## config.mk

```make
export PLATFORM = ihp-sg13g2
export DESIGN_NAME = uart_tx_fifo
export DESIGN_NICKNAME = d
export VERILOG_FILES = /design/src/rtl/uart_tx_fifo.sv
export SDC_FILE = /design/constraint.sdc
export NUM_CORES = 1
export LEC_CHECK = 0
export BUFFER_PORTS_ARGS = -buffer_cell sg13g2_buf_2
export CORE_UTILIZATION = 60
export CTS_CLUSTER_DIAMETER = 200
export CTS_CLUSTER_SIZE = 6
export DETAILED_ROUTE_END_ITERATION = 8
export PLACE_DENSITY = 0.83
export SLEW_MARGIN = 0
export SYNTH_ARGS = -nofsm -noshare
export SYNTH_HDL_FRONTEND = slang
export SYNTH_SLANG_ARGS = --single-unit
```

## constraint.sdc

```tcl
create_clock -name clk -period 1.7 [get_ports clk]
set_input_delay 0.34 -clock clk [delete_from_list [all_inputs] [get_ports clk]]
set_output_delay 0.34 -clock clk [all_outputs]
set_load 0.05 [all_outputs]
```

## src/rtl/uart_tx_fifo.sv

```systemverilog
// UART transmitter with a write FIFO and baud divider; optional line break via UART_TX_BREAK_EN.
// Latency: txd falls one cycle after a write to an empty FIFO; writes while full are dropped and flagged by wr_ovf.
module uart_tx_fifo #(
  parameter int DATA_BITS  = 8,
  parameter int FIFO_DEPTH = 8,
  parameter int DIV_W      = 16
) (
  input  logic                        clk,
  input  logic                        rst_n,
  input  logic                        en,
  input  logic [DIV_W-1:0]            baud_div,
  input  logic [1:0]                  par_mode,
  input  logic                        stop2,
  input  logic                        wr,
  input  logic [DATA_BITS-1:0]        wdat,
  output logic                        full,
  output logic                        empty,
  output logic [$clog2(FIFO_DEPTH):0] level,
  output logic                        wr_ovf,
  output logic                        busy,
  output logic                        tint,
`ifdef UART_TX_BREAK_EN
  input  logic                        brk,
`endif
  output logic                        txd
);

  localparam int AW = $clog2(FIFO_DEPTH);
  localparam int LW = AW + 1;

  typedef enum logic [2:0] {IDLE, START, DATA, PARITY, STOP} state_t;

  state_t               state;
  logic [DATA_BITS-1:0] mem [FIFO_DEPTH];
  logic [AW-1:0]        wptr, rptr;
  logic [DIV_W-1:0]     cnt, div_l;
  logic [DATA_BITS-1:0] sr;
  logic [3:0]           bitn;
  logic                 par_en, par_bit, stop2_l, stopn, brk_hold, brk_on;
  logic                 push, launch, bit_end, last_stop;

`ifdef UART_TX_BREAK_EN
  assign brk_on = brk;
`else
  assign brk_on = 1'b0;
`endif

  assign full      = level == LW'(FIFO_DEPTH);
  assign empty     = level == '0;
  assign push      = wr && !full;
  assign bit_end   = cnt == div_l;
  assign last_stop = !stop2_l || stopn;
  // A frame may start from IDLE or straight out of the final stop bit (back-to-back).
  assign launch    = en && !empty && !brk_on && !brk_hold &&
                     (state == IDLE || (state == STOP && bit_end && last_stop));

  always_ff @(posedge clk) begin
    if (push) mem[wptr] <= wdat;
  end

  always_ff @(posedge clk or negedge rst_n) begin
    if (!rst_n) begin
      wptr   <= '0;
      rptr   <= '0;
      level  <= '0;
      wr_ovf <= 1'b0;
    end else begin
      wr_ovf <= wr && full;
      if (push)   wptr <= wptr + 1'b1;
      if (launch) rptr <= rptr + 1'b1;
      if (push && !launch)      level <= level + 1'b1;
      else if (!push && launch) level <= level - 1'b1;
    end
  end

  always_ff @(posedge clk or negedge rst_n) begin
    if (!rst_n) begin
      state    <= IDLE;
      cnt      <= '0;
      div_l    <= '0;
      sr       <= '0;
      bitn     <= '0;
      par_en   <= 1'b0;
      par_bit  <= 1'b0;
      stop2_l  <= 1'b0;
      stopn    <= 1'b0;
      brk_hold <= 1'b0;
      txd      <= 1'b1;
      busy     <= 1'b0;
      tint     <= 1'b0;
    end else begin
      tint <= state == STOP && bit_end && last_stop;
      if (launch) begin
        state   <= START;
        sr      <= mem[rptr];
        div_l   <= baud_div;
        par_en  <= par_mode == 2'b01 || par_mode == 2'b10;
        par_bit <= (^mem[rptr]) ^ (par_mode == 2'b10);
        stop2_l <= stop2;
        stopn   <= 1'b0;
        bitn    <= '0;
        cnt     <= '0;
        txd     <= 1'b0;
        busy    <= 1'b1;
      end else if (state == IDLE) begin
        // cnt doubles as the post-break mark timer while idle.
        if (brk_on) begin
          txd      <= 1'b0;
          brk_hold <= 1'b1;
          cnt      <= '0;
        end else begin
          txd <= 1'b1;
          if (brk_hold) begin
            if (cnt == baud_div) begin
              brk_hold <= 1'b0;
              cnt      <= '0;
            end else begin
              cnt <= cnt + 1'b1;
            end
          end
        end
      end else if (!bit_end) begin
        cnt <= cnt + 1'b1;
      end else begin
        cnt <= '0;
        case (state)
          START: begin
            state <= DATA;
            txd   <= sr[0];
            sr    <= sr >> 1;
          end
          DATA: begin
            if (bitn == 4'(DATA_BITS - 1)) begin
              state <= par_en ? PARITY : STOP;
              txd   <= par_en ? par_bit : 1'b1;
            end else begin
              bitn <= bitn + 1'b1;
              txd  <= sr[0];
              sr   <= sr >> 1;
            end
          end
          PARITY: begin
            state <= STOP;
            txd   <= 1'b1;
          end
          STOP: begin
            if (!last_stop) begin
              stopn <= 1'b1;
            end else begin
              state <= IDLE;
              busy  <= 1'b0;
            end
          end
          default: state <= IDLE;
        endcase
      end
    end
  end

endmodule

```

==> flow_summary.json, run 1 <==
{
  "layout.nets": 753,
  "hp-start": "wr",
  "insertion_delay_ns": 0.36,
  "setup_viol": 0,
  "dr.first_iter.drc_count": 308,
  "leakage_power_nw": 464,
  "seq_area_um2": 6380,
  "global_route.usage.total_pct": 9.35,
  "fin_crit_ns": 1.58,
  "first_pass_iters": 4,
  "synthToLayoutAreaGrowth_pct": 18.8,
  "timing.critical_path.slowest_cell_delay_ns": 0.20,
  "critical-path-top-delay-family": "simple AND/OR/NAND/NOR gates",
  "netlist.area_leader.share_pct": 52.3,
  "cts_htree_levels": 5,
  "final.fill_count": 765,
  "finalCritPeriodShare_pct": 92.8,
  "timing.critical_path.to_type": "flop",
  "area_of_the_placeable_core_um2": 19900,
  "timing_hold_violations_final": 0,
  "synth.cells.most_frequent": "sg13g2_dfrbpq_1, sg13g2_mux2_1, sg13g2_xnor2_1",
  "timing.critical_path.cells": "buf_1 > xor2_1 > or4_1 > nor3_2 > a221oi_1 > buf_2 > nand2b_1 > nor3_1 > a21o_1",
  "largest_net_degree_at_the_start_of_global_routing": 17,
  "drt-wirelength-per-cell_um": 29.2,
  "die_width_um": 177,
  "ys_seq_elements": 130,
  "clock-skew-final_ns": 0.00936,
  "cts.root.buffer_cell": "sg13g2_buf_8",
  "cp_slowest_cell": "sg13g2_a221oi_1",
  "post-route-drc-count": 0,
  "max-slew-margin-rel_pct": 88.0,
  "clk_path_buf_depth": 3,
  "cellInternalPower_mw": 9.60,
  "power_density_nw_per_um2": 848,
  "top_level_ports": 41,
  "critPathKind": "reg2reg",
  "post_synthesis_mean_instance_area_um2": 22.0,
  "globalRouteOverflowTotal": 0,
  "top_area_cells_in_the_synthesized_netlist": "sg13g2_dfrbpq_1, sg13g2_mux2_1, sg13g2_xnor2_1",
  "reg2reg_from": "cnt[9]$_DFFE_PN0P_",
  "grt_pass1_vias": 4852,
  "cts_tree": "done",
  "postLayoutCellArea_um2": 14500,
  "synth-main-ff-cell": "sg13g2_dfrbpq_1",
  "power.ir.vdd_worst_uv": 7460,
  "post_synth_instance_area_um2": 12200,
  "critical_path_required_ns": 1.94,
  "antenna_found_initial": 0,
  "route.final.wire_length_um": 21100,
  "fmax_mhz": 634,
  "placement.cell_area_um2": 12900,
  "drive_gt1_share_pct": 17.9,
  "grt_first_pass_wirelength_um": 33600,
  "placementRows": 37,
  "initial_utilization_pct": 61.3,
  "timing.hold.worst.class": "in2reg",
  "worstRegToRegCells": 9,
  "area_used_by_multi_input_combinational_logic_um2": 5110,
  "yosysTopAreaCell": "sg13g2_dfrbpq_1",
  "synth.lib_cells_used.distinct": 38,
  "worst_setup_hold_path_clk_slew_ns": 0.02,
  "post_detailed_placement_half_perimeter_wirelength_um": 14500,
  "pwr-share-clk_pct": 31.8,
  "routabilityCongestion": 0.454,
  "grt_setup_unrepaired": "false",
  "worst_setup_path_start_kind": "flop",
  "hold_path_end": "wr_ovf$_DFF_PN0_",
  "ys_seq_area_share_pct": 52.3,
  "drv_slew": 0,
  "maxCapViolations": 0,
  "worstHoldPathCells": 2,
  "switching_share_pct": 21.7,
  "crit_path_max_fanout": 7,
  "cts_hold_repair.buffers": 0,
  "nWellTaps": 0,
  "critical_path_arrival_ns": 1.82,
  "antenna_violating_nets_post_route": 0,
  "synth_cells": 553,
  "port_buffers": 40,
  "violations": "max-fanout violations",
  "totalNegativeSetupSlack_ns": 0,
  "die_h_um": 177,
  "tightest_slew_ns": 0.301,
  "drt-vias-per-instance": 6.28,
  "reg2reg_to": "cnt[9]$_DFFE_PN0P_",
  "setup_slack_reg_to_reg_ns": 0.12,
  "cp.depth": 9,
  "num_antenna_cells": 0,
  "fanout_violations": 1,
  "cp.buffers_inverters": 2,
  "seq_power_share_pct": 49.3,
  "clock_sink_count": 130,
  "die_area_um2": 31500,
  "num_vias": 4537,
  "outcome": "finished, violations left",
  "p_sw_mw": 2.66,
  "yosysWarningCount": 1,
  "power_frac_comb_pct": 19.0,
  "synth.most_common_cell": "sg13g2_dfrbpq_1",
  "cts-buffers-inserted": 49
}
[placed cells by master, fill, tap and decap left out, types with 8 or more instances in the layout]
cell	count
sg13g2_buf_1	49
sg13g2_nand2b_1	8
sg13g2_nand3_1	12
sg13g2_tiehi	64
sg13g2_a21o_1	9
sg13g2_mux2_1	99
sg13g2_nor2b_1	10
sg13g2_inv_1	14
sg13g2_mux4_1	16
sg13g2_buf_8	35
sg13g2_buf_16	16
sg13g2_a21oi_1	9
sg13g2_o21ai_1	22
sg13g2_buf_2	52
sg13g2_nor2_1	17
sg13g2_nand2_1	28
sg13g2_and2_1	12
sg13g2_nand4_1	15
sg13g2_xor2_1	14
sg13g2_xnor2_1	44
sg13g2_dfrbpq_1	126
[power groups by stage]
stage                     Clock, mW  Sequential, mW  Combinational [mW]
after floorplan                   0            5.92                1.93
after global placement            0            5.98                2.18
after detailed placement          0            6.04                2.26
after CTS                      3.93            6.04                2.32
after global routing           4.08            6.12                2.54
final                          3.90            6.04                2.33
[stage by stage]
stage / power [mW] / util, % / worst slack (ns) / cells / hold slack (ns)
2_1_floorplan: 7.85 / - / 0.00533 / 616 / 0.259
3_3_place_gp: 8.16 / 64.9 / 0.120 / 670 / 0.271
3_5_place_dp: 8.30 / 64.9 / 0.0626 / 670 / 0.274
4_1_cts: 12.3 / 72.6 / 0.0294 / 721 / 0.156
5_1_grt: 12.7 / 72.8 / 0.0152 / 722 / 0.142
6_report: 12.3 / 72.8 / 0.123 / 722 / 0.175
[metal layers]
layer / up-vias / wire length [µm] / track usage, %
Metal1: 2315 / - / -
Metal2: 2099 / 11700 / 25.0
Metal5: - / 0 / 0
Metal3: 123 / 8660 / 13.5
Metal4: 0 / 731 / 0.187
[final cells by class]
cell class                 count  area share, %
tie                           64           3.21
clock inverter                 2         0.0753
clock buffer                  49           10.4
inverter                      12          0.452
multi-input combinational    358           35.3
timing repair buffer         107           6.45
sequential                   130           44.1
[flip-flops by register name, summed over array words and instances (netlist names), 3 cells and up]
register,flops
level,4
bitn,4
rptr,3
div_l,16
mem,64
sr,8
wptr,3
cnt,16
state,3
[repair_timing]
action / in CTS / in global routing
setup endpoints to repair: 0 / 45
gates resized for setup: 0 / 9
setup buffers: 0 / 1
[worst max path at each step]
| stage | slack [ns] | end | startpoint |
|---|---|---|---|
| final | 0.12 | cnt[9]$_DFFE_PN0P_ | cnt[9]$_DFFE_PN0P_ |
| after global routing | 0.02 | sr[5]$_DFFE_PN0P_ | cnt[8]$_DFFE_PN0P_ |
| after CTS | 0.03 | sr[6]$_DFFE_PN0P_ | cnt[12]$_DFFE_PN0P_ |
| after detailed placement | 0.06 | sr[6]$_DFFE_PN0P_ | cnt[12]$_DFFE_PN0P_ |
| after global placement | 0.12 | cnt[9]$_DFFE_PN0P_ | baud_div[9] |
| after floorplan | 0.005 | level[3]$_DFFE_PN0P_ | level[0]$_DFFE_PN0P_ |
[worst register-to-register path, stage delays in order (launching register included)]
cell             delay [ns]
sg13g2_dfrbpq_1        0.19
sg13g2_buf_1           0.15
sg13g2_xor2_1          0.14
sg13g2_or4_1           0.12
sg13g2_nor3_2          0.05
sg13g2_a221oi_1        0.20
sg13g2_buf_2           0.18
sg13g2_nand2b_1        0.17
sg13g2_nor3_1          0.16
sg13g2_a21o_1          0.10
[cell families (layout without fill, tap and decap cells)]
kind of cell	Yosys count	count (layout)	synth area share (%)
XOR/XNOR	58	58	6.92
AND/OR/NAND/NOR	133	133	10.1
flip-flops	130	130	52.3
AO/OA/AOI/OAI	46	46	3.90
other	1	64	0.0596
buffers and inverters	64	170	5.96
multiplexers	121	121	20.7
(Power assumes the default switching activity.)
==> inputs of run 2 (changes only) <==
CELL_PAD_IN_SITES_DETAIL_PLACEMENT = 1   (was default)
CELL_PAD_IN_SITES_GLOBAL_PLACEMENT = 2   (was default)
CORE_UTILIZATION = 30   (was 60)
PLACE_DENSITY = 0.59   (was 0.83)
RECOVER_POWER = 50   (was default)
==> flow_summary.json, run 2 (synthesized netlist as in run 1, its figures left out) <==
{
  "worstRegToRegCells": 9,
  "largest_net_degree_at_the_start_of_global_routing": 17,
  "most_frequent_standard_cell_in_the_layout_excluding_fill_and_tap_cells": "sg13g2_dfrbpq_1",
  "drt-wirelength-per-cell_um": 31.7,
  "largest_register_ff_count": 64,
  "grt_first_pass_wirelength_um": 35900,
  "die_width_um": 236,
  "fmax_mhz": 642,
  "antenna_violating_nets_post_route": 0,
  "final_core_util_pct": 37.1,
  "globalRouteOverflowTotal": 0,
  "worst_setup_hold_path_clk_slew_ns": 0.02,
  "insertion_delay_ns": 0.37,
  "nWellTaps": 0,
  "grt_pass1_vias": 5049,
  "placementRows": 52,
  "fanout_violations": 1,
  "critPathKind": "reg2reg",
  "hp-start": "stop2",
  "reg2reg_from": "cnt[5]$_DFFE_PN0P_",
  "largest_register": "mem",
  "clock_sink_count": 130,
  "crit_path_max_fanout": 8,
  "area_of_the_placeable_core_um2": 39500,
  "synthToLayoutAreaGrowth_pct": 20.5,
  "layout.nets": 766,
  "cts-buffers-inserted": 49,
  "worstHoldPathCells": 2,
  "leakage_power_nw": 1600,
  "grt_setup_unrepaired": "false",
  "cp-startpoint": "cnt[5]$_DFFE_PN0P_",
  "tightest_slew_ns": 0.352,
  "maxCapViolations": 0,
  "initial_utilization_pct": 30.8,
  "power_mw": 12.3,
  "critical_path_required_ns": 1.94,
  "route.final.wire_length_um": 23400,
  "global_route.usage.total_pct": 5.70,
  "fin_worst_hold_slack_ns": 0.176,
  "timing_hold_violations_final": 0,
  "die_h_um": 236,
  "power.ir.vdd_worst_uv": 51200,
  "timing.hold.worst.class": "in2reg",
  "antenna_found_initial": 0,
  "drive_gt1_share_pct": 17.7,
  "post-route-drc-count": 0,
  "reg2reg_to": "sr[5]$_DFFE_PN0P_",
  "timing.critical_path.to_type": "flop",
  "fin_crit_ns": 1.56,
  "first_pass_iters": 5,
  "clock-skew-final_ns": 0.00729,
  "setup_viol": 0,
  "worst_setup_path_start_kind": "flop",
  "cts.root.buffer_cell": "sg13g2_buf_8",
  "violations": "max-fanout violations",
  "clk_path_buf_depth": 3,
  "hold_path_end": "stop2_l$_DFFE_PN0P_",
  "dpl.cell_count": 673,
  "num_antenna_cells": 0,
  "routabilityCongestion": 0.447,
  "outcome": "finished, violations left",
  "final-instance-count-excl-fill": 736,
  "max-slew-margin-rel_pct": 86.0,
  "critical_path_arrival_ns": 1.80,
  "drt-vias-per-instance": 6.01,
  "num_vias": 4421,
  "top_level_ports": 41,
  "drv_slew": 0,
  "layout_top_registers": "mem (64), cnt (16), div_l (16)",
  "cts_tree": "done",
  "post_detailed_placement_half_perimeter_wirelength_um": 17500,
  "dr.first_iter.drc_count": 124,
  "port_buffers": 40,
  "power_density_nw_per_um2": 841,
  "layout.cells.most_common_list": "sg13g2_dfrbpq_1, sg13g2_mux2_1, sg13g2_tiehi, sg13g2_buf_1, sg13g2_buf_2",
  "die_area_um2": 55900,
  "cts_htree_levels": 5,
  "finalCritPeriodShare_pct": 91.6,
  "setup_slack_reg_to_reg_ns": 0.14
}
-- run 2: cell count changes in the layout (fill, tap and decap cells not counted), sizes merged --
cell,previous run,this run
buf,156,170
-- run 2: critical path: stages (launching register included) --
cell and delay (ns):
sg13g2_dfrbpq_2 0.23, sg13g2_xnor2_1 0.12, sg13g2_nand4_1 0.16, sg13g2_nor4_2 0.18, sg13g2_buf_4 0.15, sg13g2_and2_1 0.11, sg13g2_nand2b_1 0.06, sg13g2_buf_2 0.14
sg13g2_mux2_1 0.15, sg13g2_mux2_2 0.13
-- run 2: final cells by class --
cell class	instances	area, µm²
inverter	12	65.3
fill	2632	24900
clock buffer	50	1510
multi-input combinational	358	5110
timing repair buffer	120	1120
tie	64	464
clock inverter	2	10.9
sequential	130	6380
-- run 2: what timing repair did --
action,4_1_cts,5_1_grt
gates resized for setup,0,13
hold buffers,0,0
setup endpoints to repair,0,34
setup buffers,0,11
-- run 2: per-stage QoR --
step	area, µm²	setup TNS [ns]	worst slack (ns)
final	14700	0	0.142
after detailed placement	13000	-0.0875	-0.0227
after CTS	14600	0	0.0283
after global placement	13000	-0.000508	-0.000508
after global routing	14700	0	0.0107
after floorplan	12700	0	0.00533
-- run 2: worst max-delay path by stage --
stage / end
finish: sr[5]$_DFFE_PN0P_
CTS: cnt[4]$_DFFE_PN0P_
detailed placement: cnt[7]$_DFFE_PN0P_
global placement: cnt[6]$_DFFE_PN0P_
floorplan: level[3]$_DFFE_PN0P_
global route: cnt[10]$_DFFE_PN0P_
-- run 2: power breakdown --
group / internal, mW / switching [mW]
clock: 2.79 / 1.14
combinational: 1.29 / 1.09
sequential: 5.57 / 0.443
-- run 2: layer usage --
layer,wire (µm),track usage [%],vias to the layer above
Metal2,12400,13.5,2045
Metal4,147,0,2
Metal1,-,-,2351
Metal3,10800,9.63,23
Metal5,4,0,-
==> inputs of run 3 (changes only) <==
CORE_ASPECT_RATIO = 1.75   (was default)
==> flow_summary.json, run 3 (synthesized netlist as in run 1, its figures left out) <==
{
  "tightest_slew_ns": 0.353,
  "outcome": "finished, violations left",
  "cts_htree_levels": 5,
  "drt-wirelength-per-cell_um": 32.7,
  "power_density_nw_per_um2": 843,
  "largest_register_ff_count": 64,
  "maxCapViolations": 0,
  "critical_path_arrival_ns": 1.84,
  "fin_crit_ns": 1.61,
  "num_antenna_cells": 0,
  "routabilityCongestion": 0.477,
  "timing.critical_path.to_type": "flop",
  "antenna_found_initial": 0,
  "drt-vias-per-instance": 6.07,
  "cp.buffers_inverters": 3,
  "dr.first_iter.drc_count": 170,
  "layout.nets": 766,
  "seq_area_um2": 6370,
  "placementRows": 70,
  "die_h_um": 301,
  "post-route-drc-count": 0,
  "clk_path_buf_depth": 3,
  "max-slew-margin-rel_pct": 85.9,
  "cts-buffers-inserted": 49,
  "clock_sink_count": 130,
  "power.ir.vdd_worst_uv": 12300,
  "fin_worst_hold_slack_ns": 0.175,
  "first_pass_iters": 4,
  "critical_path_required_ns": 1.94,
  "port_buffers": 40,
  "timing.hold.worst.class": "in2reg",
  "area_of_the_placeable_core_um2": 40100,
  "route.final.wire_length_um": 24100,
  "global_route.usage.total_pct": 5.99,
  "top_level_ports": 41,
  "cts.root.buffer_cell": "sg13g2_buf_8",
  "worst_setup_path_start_kind": "flop",
  "crit_path_max_fanout": 5,
  "post_detailed_placement_half_perimeter_wirelength_um": 18300,
  "grt_first_pass_wirelength_um": 37200,
  "critical-path-top-cell-by-count": "sg13g2_buf_1",
  "cp.depth": 10,
  "cts_tree": "done",
  "drv_slew": 0,
  "final.fill_count": 2688,
  "critical-path-top-delay-family": "simple AND/OR/NAND/NOR gates",
  "worstRegToRegCells": 10,
  "drive_gt1_share_pct": 17.9,
  "grt_setup_unrepaired": "true",
  "fmax_mhz": 623,
  "timing.critical_path.slowest_cell_delay_ns": 0.19,
  "die_area_um2": 56500,
  "nWellTaps": 0,
  "antenna_violating_nets_post_route": 0,
  "worstHoldPathCells": 2,
  "timing_hold_violations_final": 0,
  "globalRouteOverflowTotal": 0,
  "largest_register": "mem",
  "grt_pass1_vias": 4984,
  "finalCritPeriodShare_pct": 94.5,
  "die_width_um": 187,
  "area_used_by_multi_input_combinational_logic_um2": 5100,
  "num_vias": 4472,
  "layout_top_registers": "mem (64), cnt (16), div_l (16)",
  "largest_net_degree_at_the_start_of_global_routing": 17,
  "setup_viol": 0,
  "power_mw": 12.4,
  "leakage_power_nw": 1640,
  "timing.critical_path.cells": "buf_1 > xnor2_1 > nand4_1 > nor3_1 > a221oi_1 > buf_1 > buf_1 > nor2b_1 > o21ai_1 > o21ai_1",
  "cp_slowest_cell": "sg13g2_nor3_1",
  "violations": "max-fanout violations",
  "synthToLayoutAreaGrowth_pct": 20.3,
  "clock-skew-final_ns": 0.00544,
  "insertion_delay_ns": 0.37,
  "initial_utilization_pct": 30.3,
  "fanout_violations": 1,
  "critPathKind": "reg2reg",
  "worst_setup_hold_path_clk_slew_ns": 0.02,
  "layout.cells.most_common_list": "sg13g2_dfrbpq_1, sg13g2_mux2_1, sg13g2_tiehi, sg13g2_buf_1, sg13g2_buf_2",
  "most_frequent_standard_cell_in_the_layout_excluding_fill_and_tap_cells": "sg13g2_dfrbpq_1",
  "cts_hold_repair.buffers": 0
}
[run 3: power by group]
group / internal [mW] / switching [mW]
Clock: 2.80 / 1.15
Sequential: 5.56 / 0.398
Combinational: 1.29 / 1.15
Total: 9.65 / 2.70
[run 3: stage by stage]
stage | worst slack (ns) | cell area, µm² | TNS [ns] | instances | utilization, %
6_report | 0.0942 | 14600 | 0 | 737 | 36.5
5_1_grt | -0.0451 | 14600 | -0.0762 | 737 | 36.5
4_1_cts | 0.0113 | 14600 | 0 | 734 | 36.4
3_5_place_dp | -0.0739 | 13100 | -0.188 | 681 | 32.6
3_3_place_gp | -0.0506 | 13100 | -0.105 | 681 | 32.6
2_1_floorplan | 0.00533 | 12700 | 0 | 616 | -
[run 3: final cells by class]
cell class / count / share of cell area, %
clock buffer: 51 / 10.4
clock inverter: 2 / 0.0743
inverter: 12 / 0.446
multi-input combinational: 358 / 34.8
sequential: 130 / 43.5
tie: 64 / 3.17
timing repair buffer: 120 / 7.63
[run 3: repair_timing]
item | in CTS | in global routing
setup buffers | 0 | 3
resized for setup | 3 | 7
pin swaps | 1 | 7
endpoints found under the setup margin | 7 | 30
[run 3: per-layer routing]
| metal | vias up | wire, µm | global-route usage (%) |
|---|---|---|---|
| Metal5 | - | 0 | 0 |
| Metal4 | 0 | 258 | 0 |
| Metal3 | 48 | 9060 | 7.87 |
| Metal2 | 2078 | 14700 | 17.3 |
| Metal1 | 2346 | - | - |
[run 3: worst paths after layout]
kind	endpoint	startpoint	slack, ns
setup / recovery	cnt[1]$_DFFE_PN0P_	cnt[6]$_DFFE_PN0P_	0.09
hold / removal	wr_ovf$_DFF_PN0_	wr	0.17
setup reg to reg	cnt[1]$_DFFE_PN0P_	cnt[6]$_DFFE_PN0P_	0.09
hold reg to reg	bitn[3]$_DFFE_PN0P_	bitn[3]$_DFFE_PN0P_	0.27
max in group asynchronous	cnt[2]$_DFFE_PN0P_	rst_n	0.79
min in group asynchronous	div_l[12]$_DFFE_PN0P_	rst_n	0.32
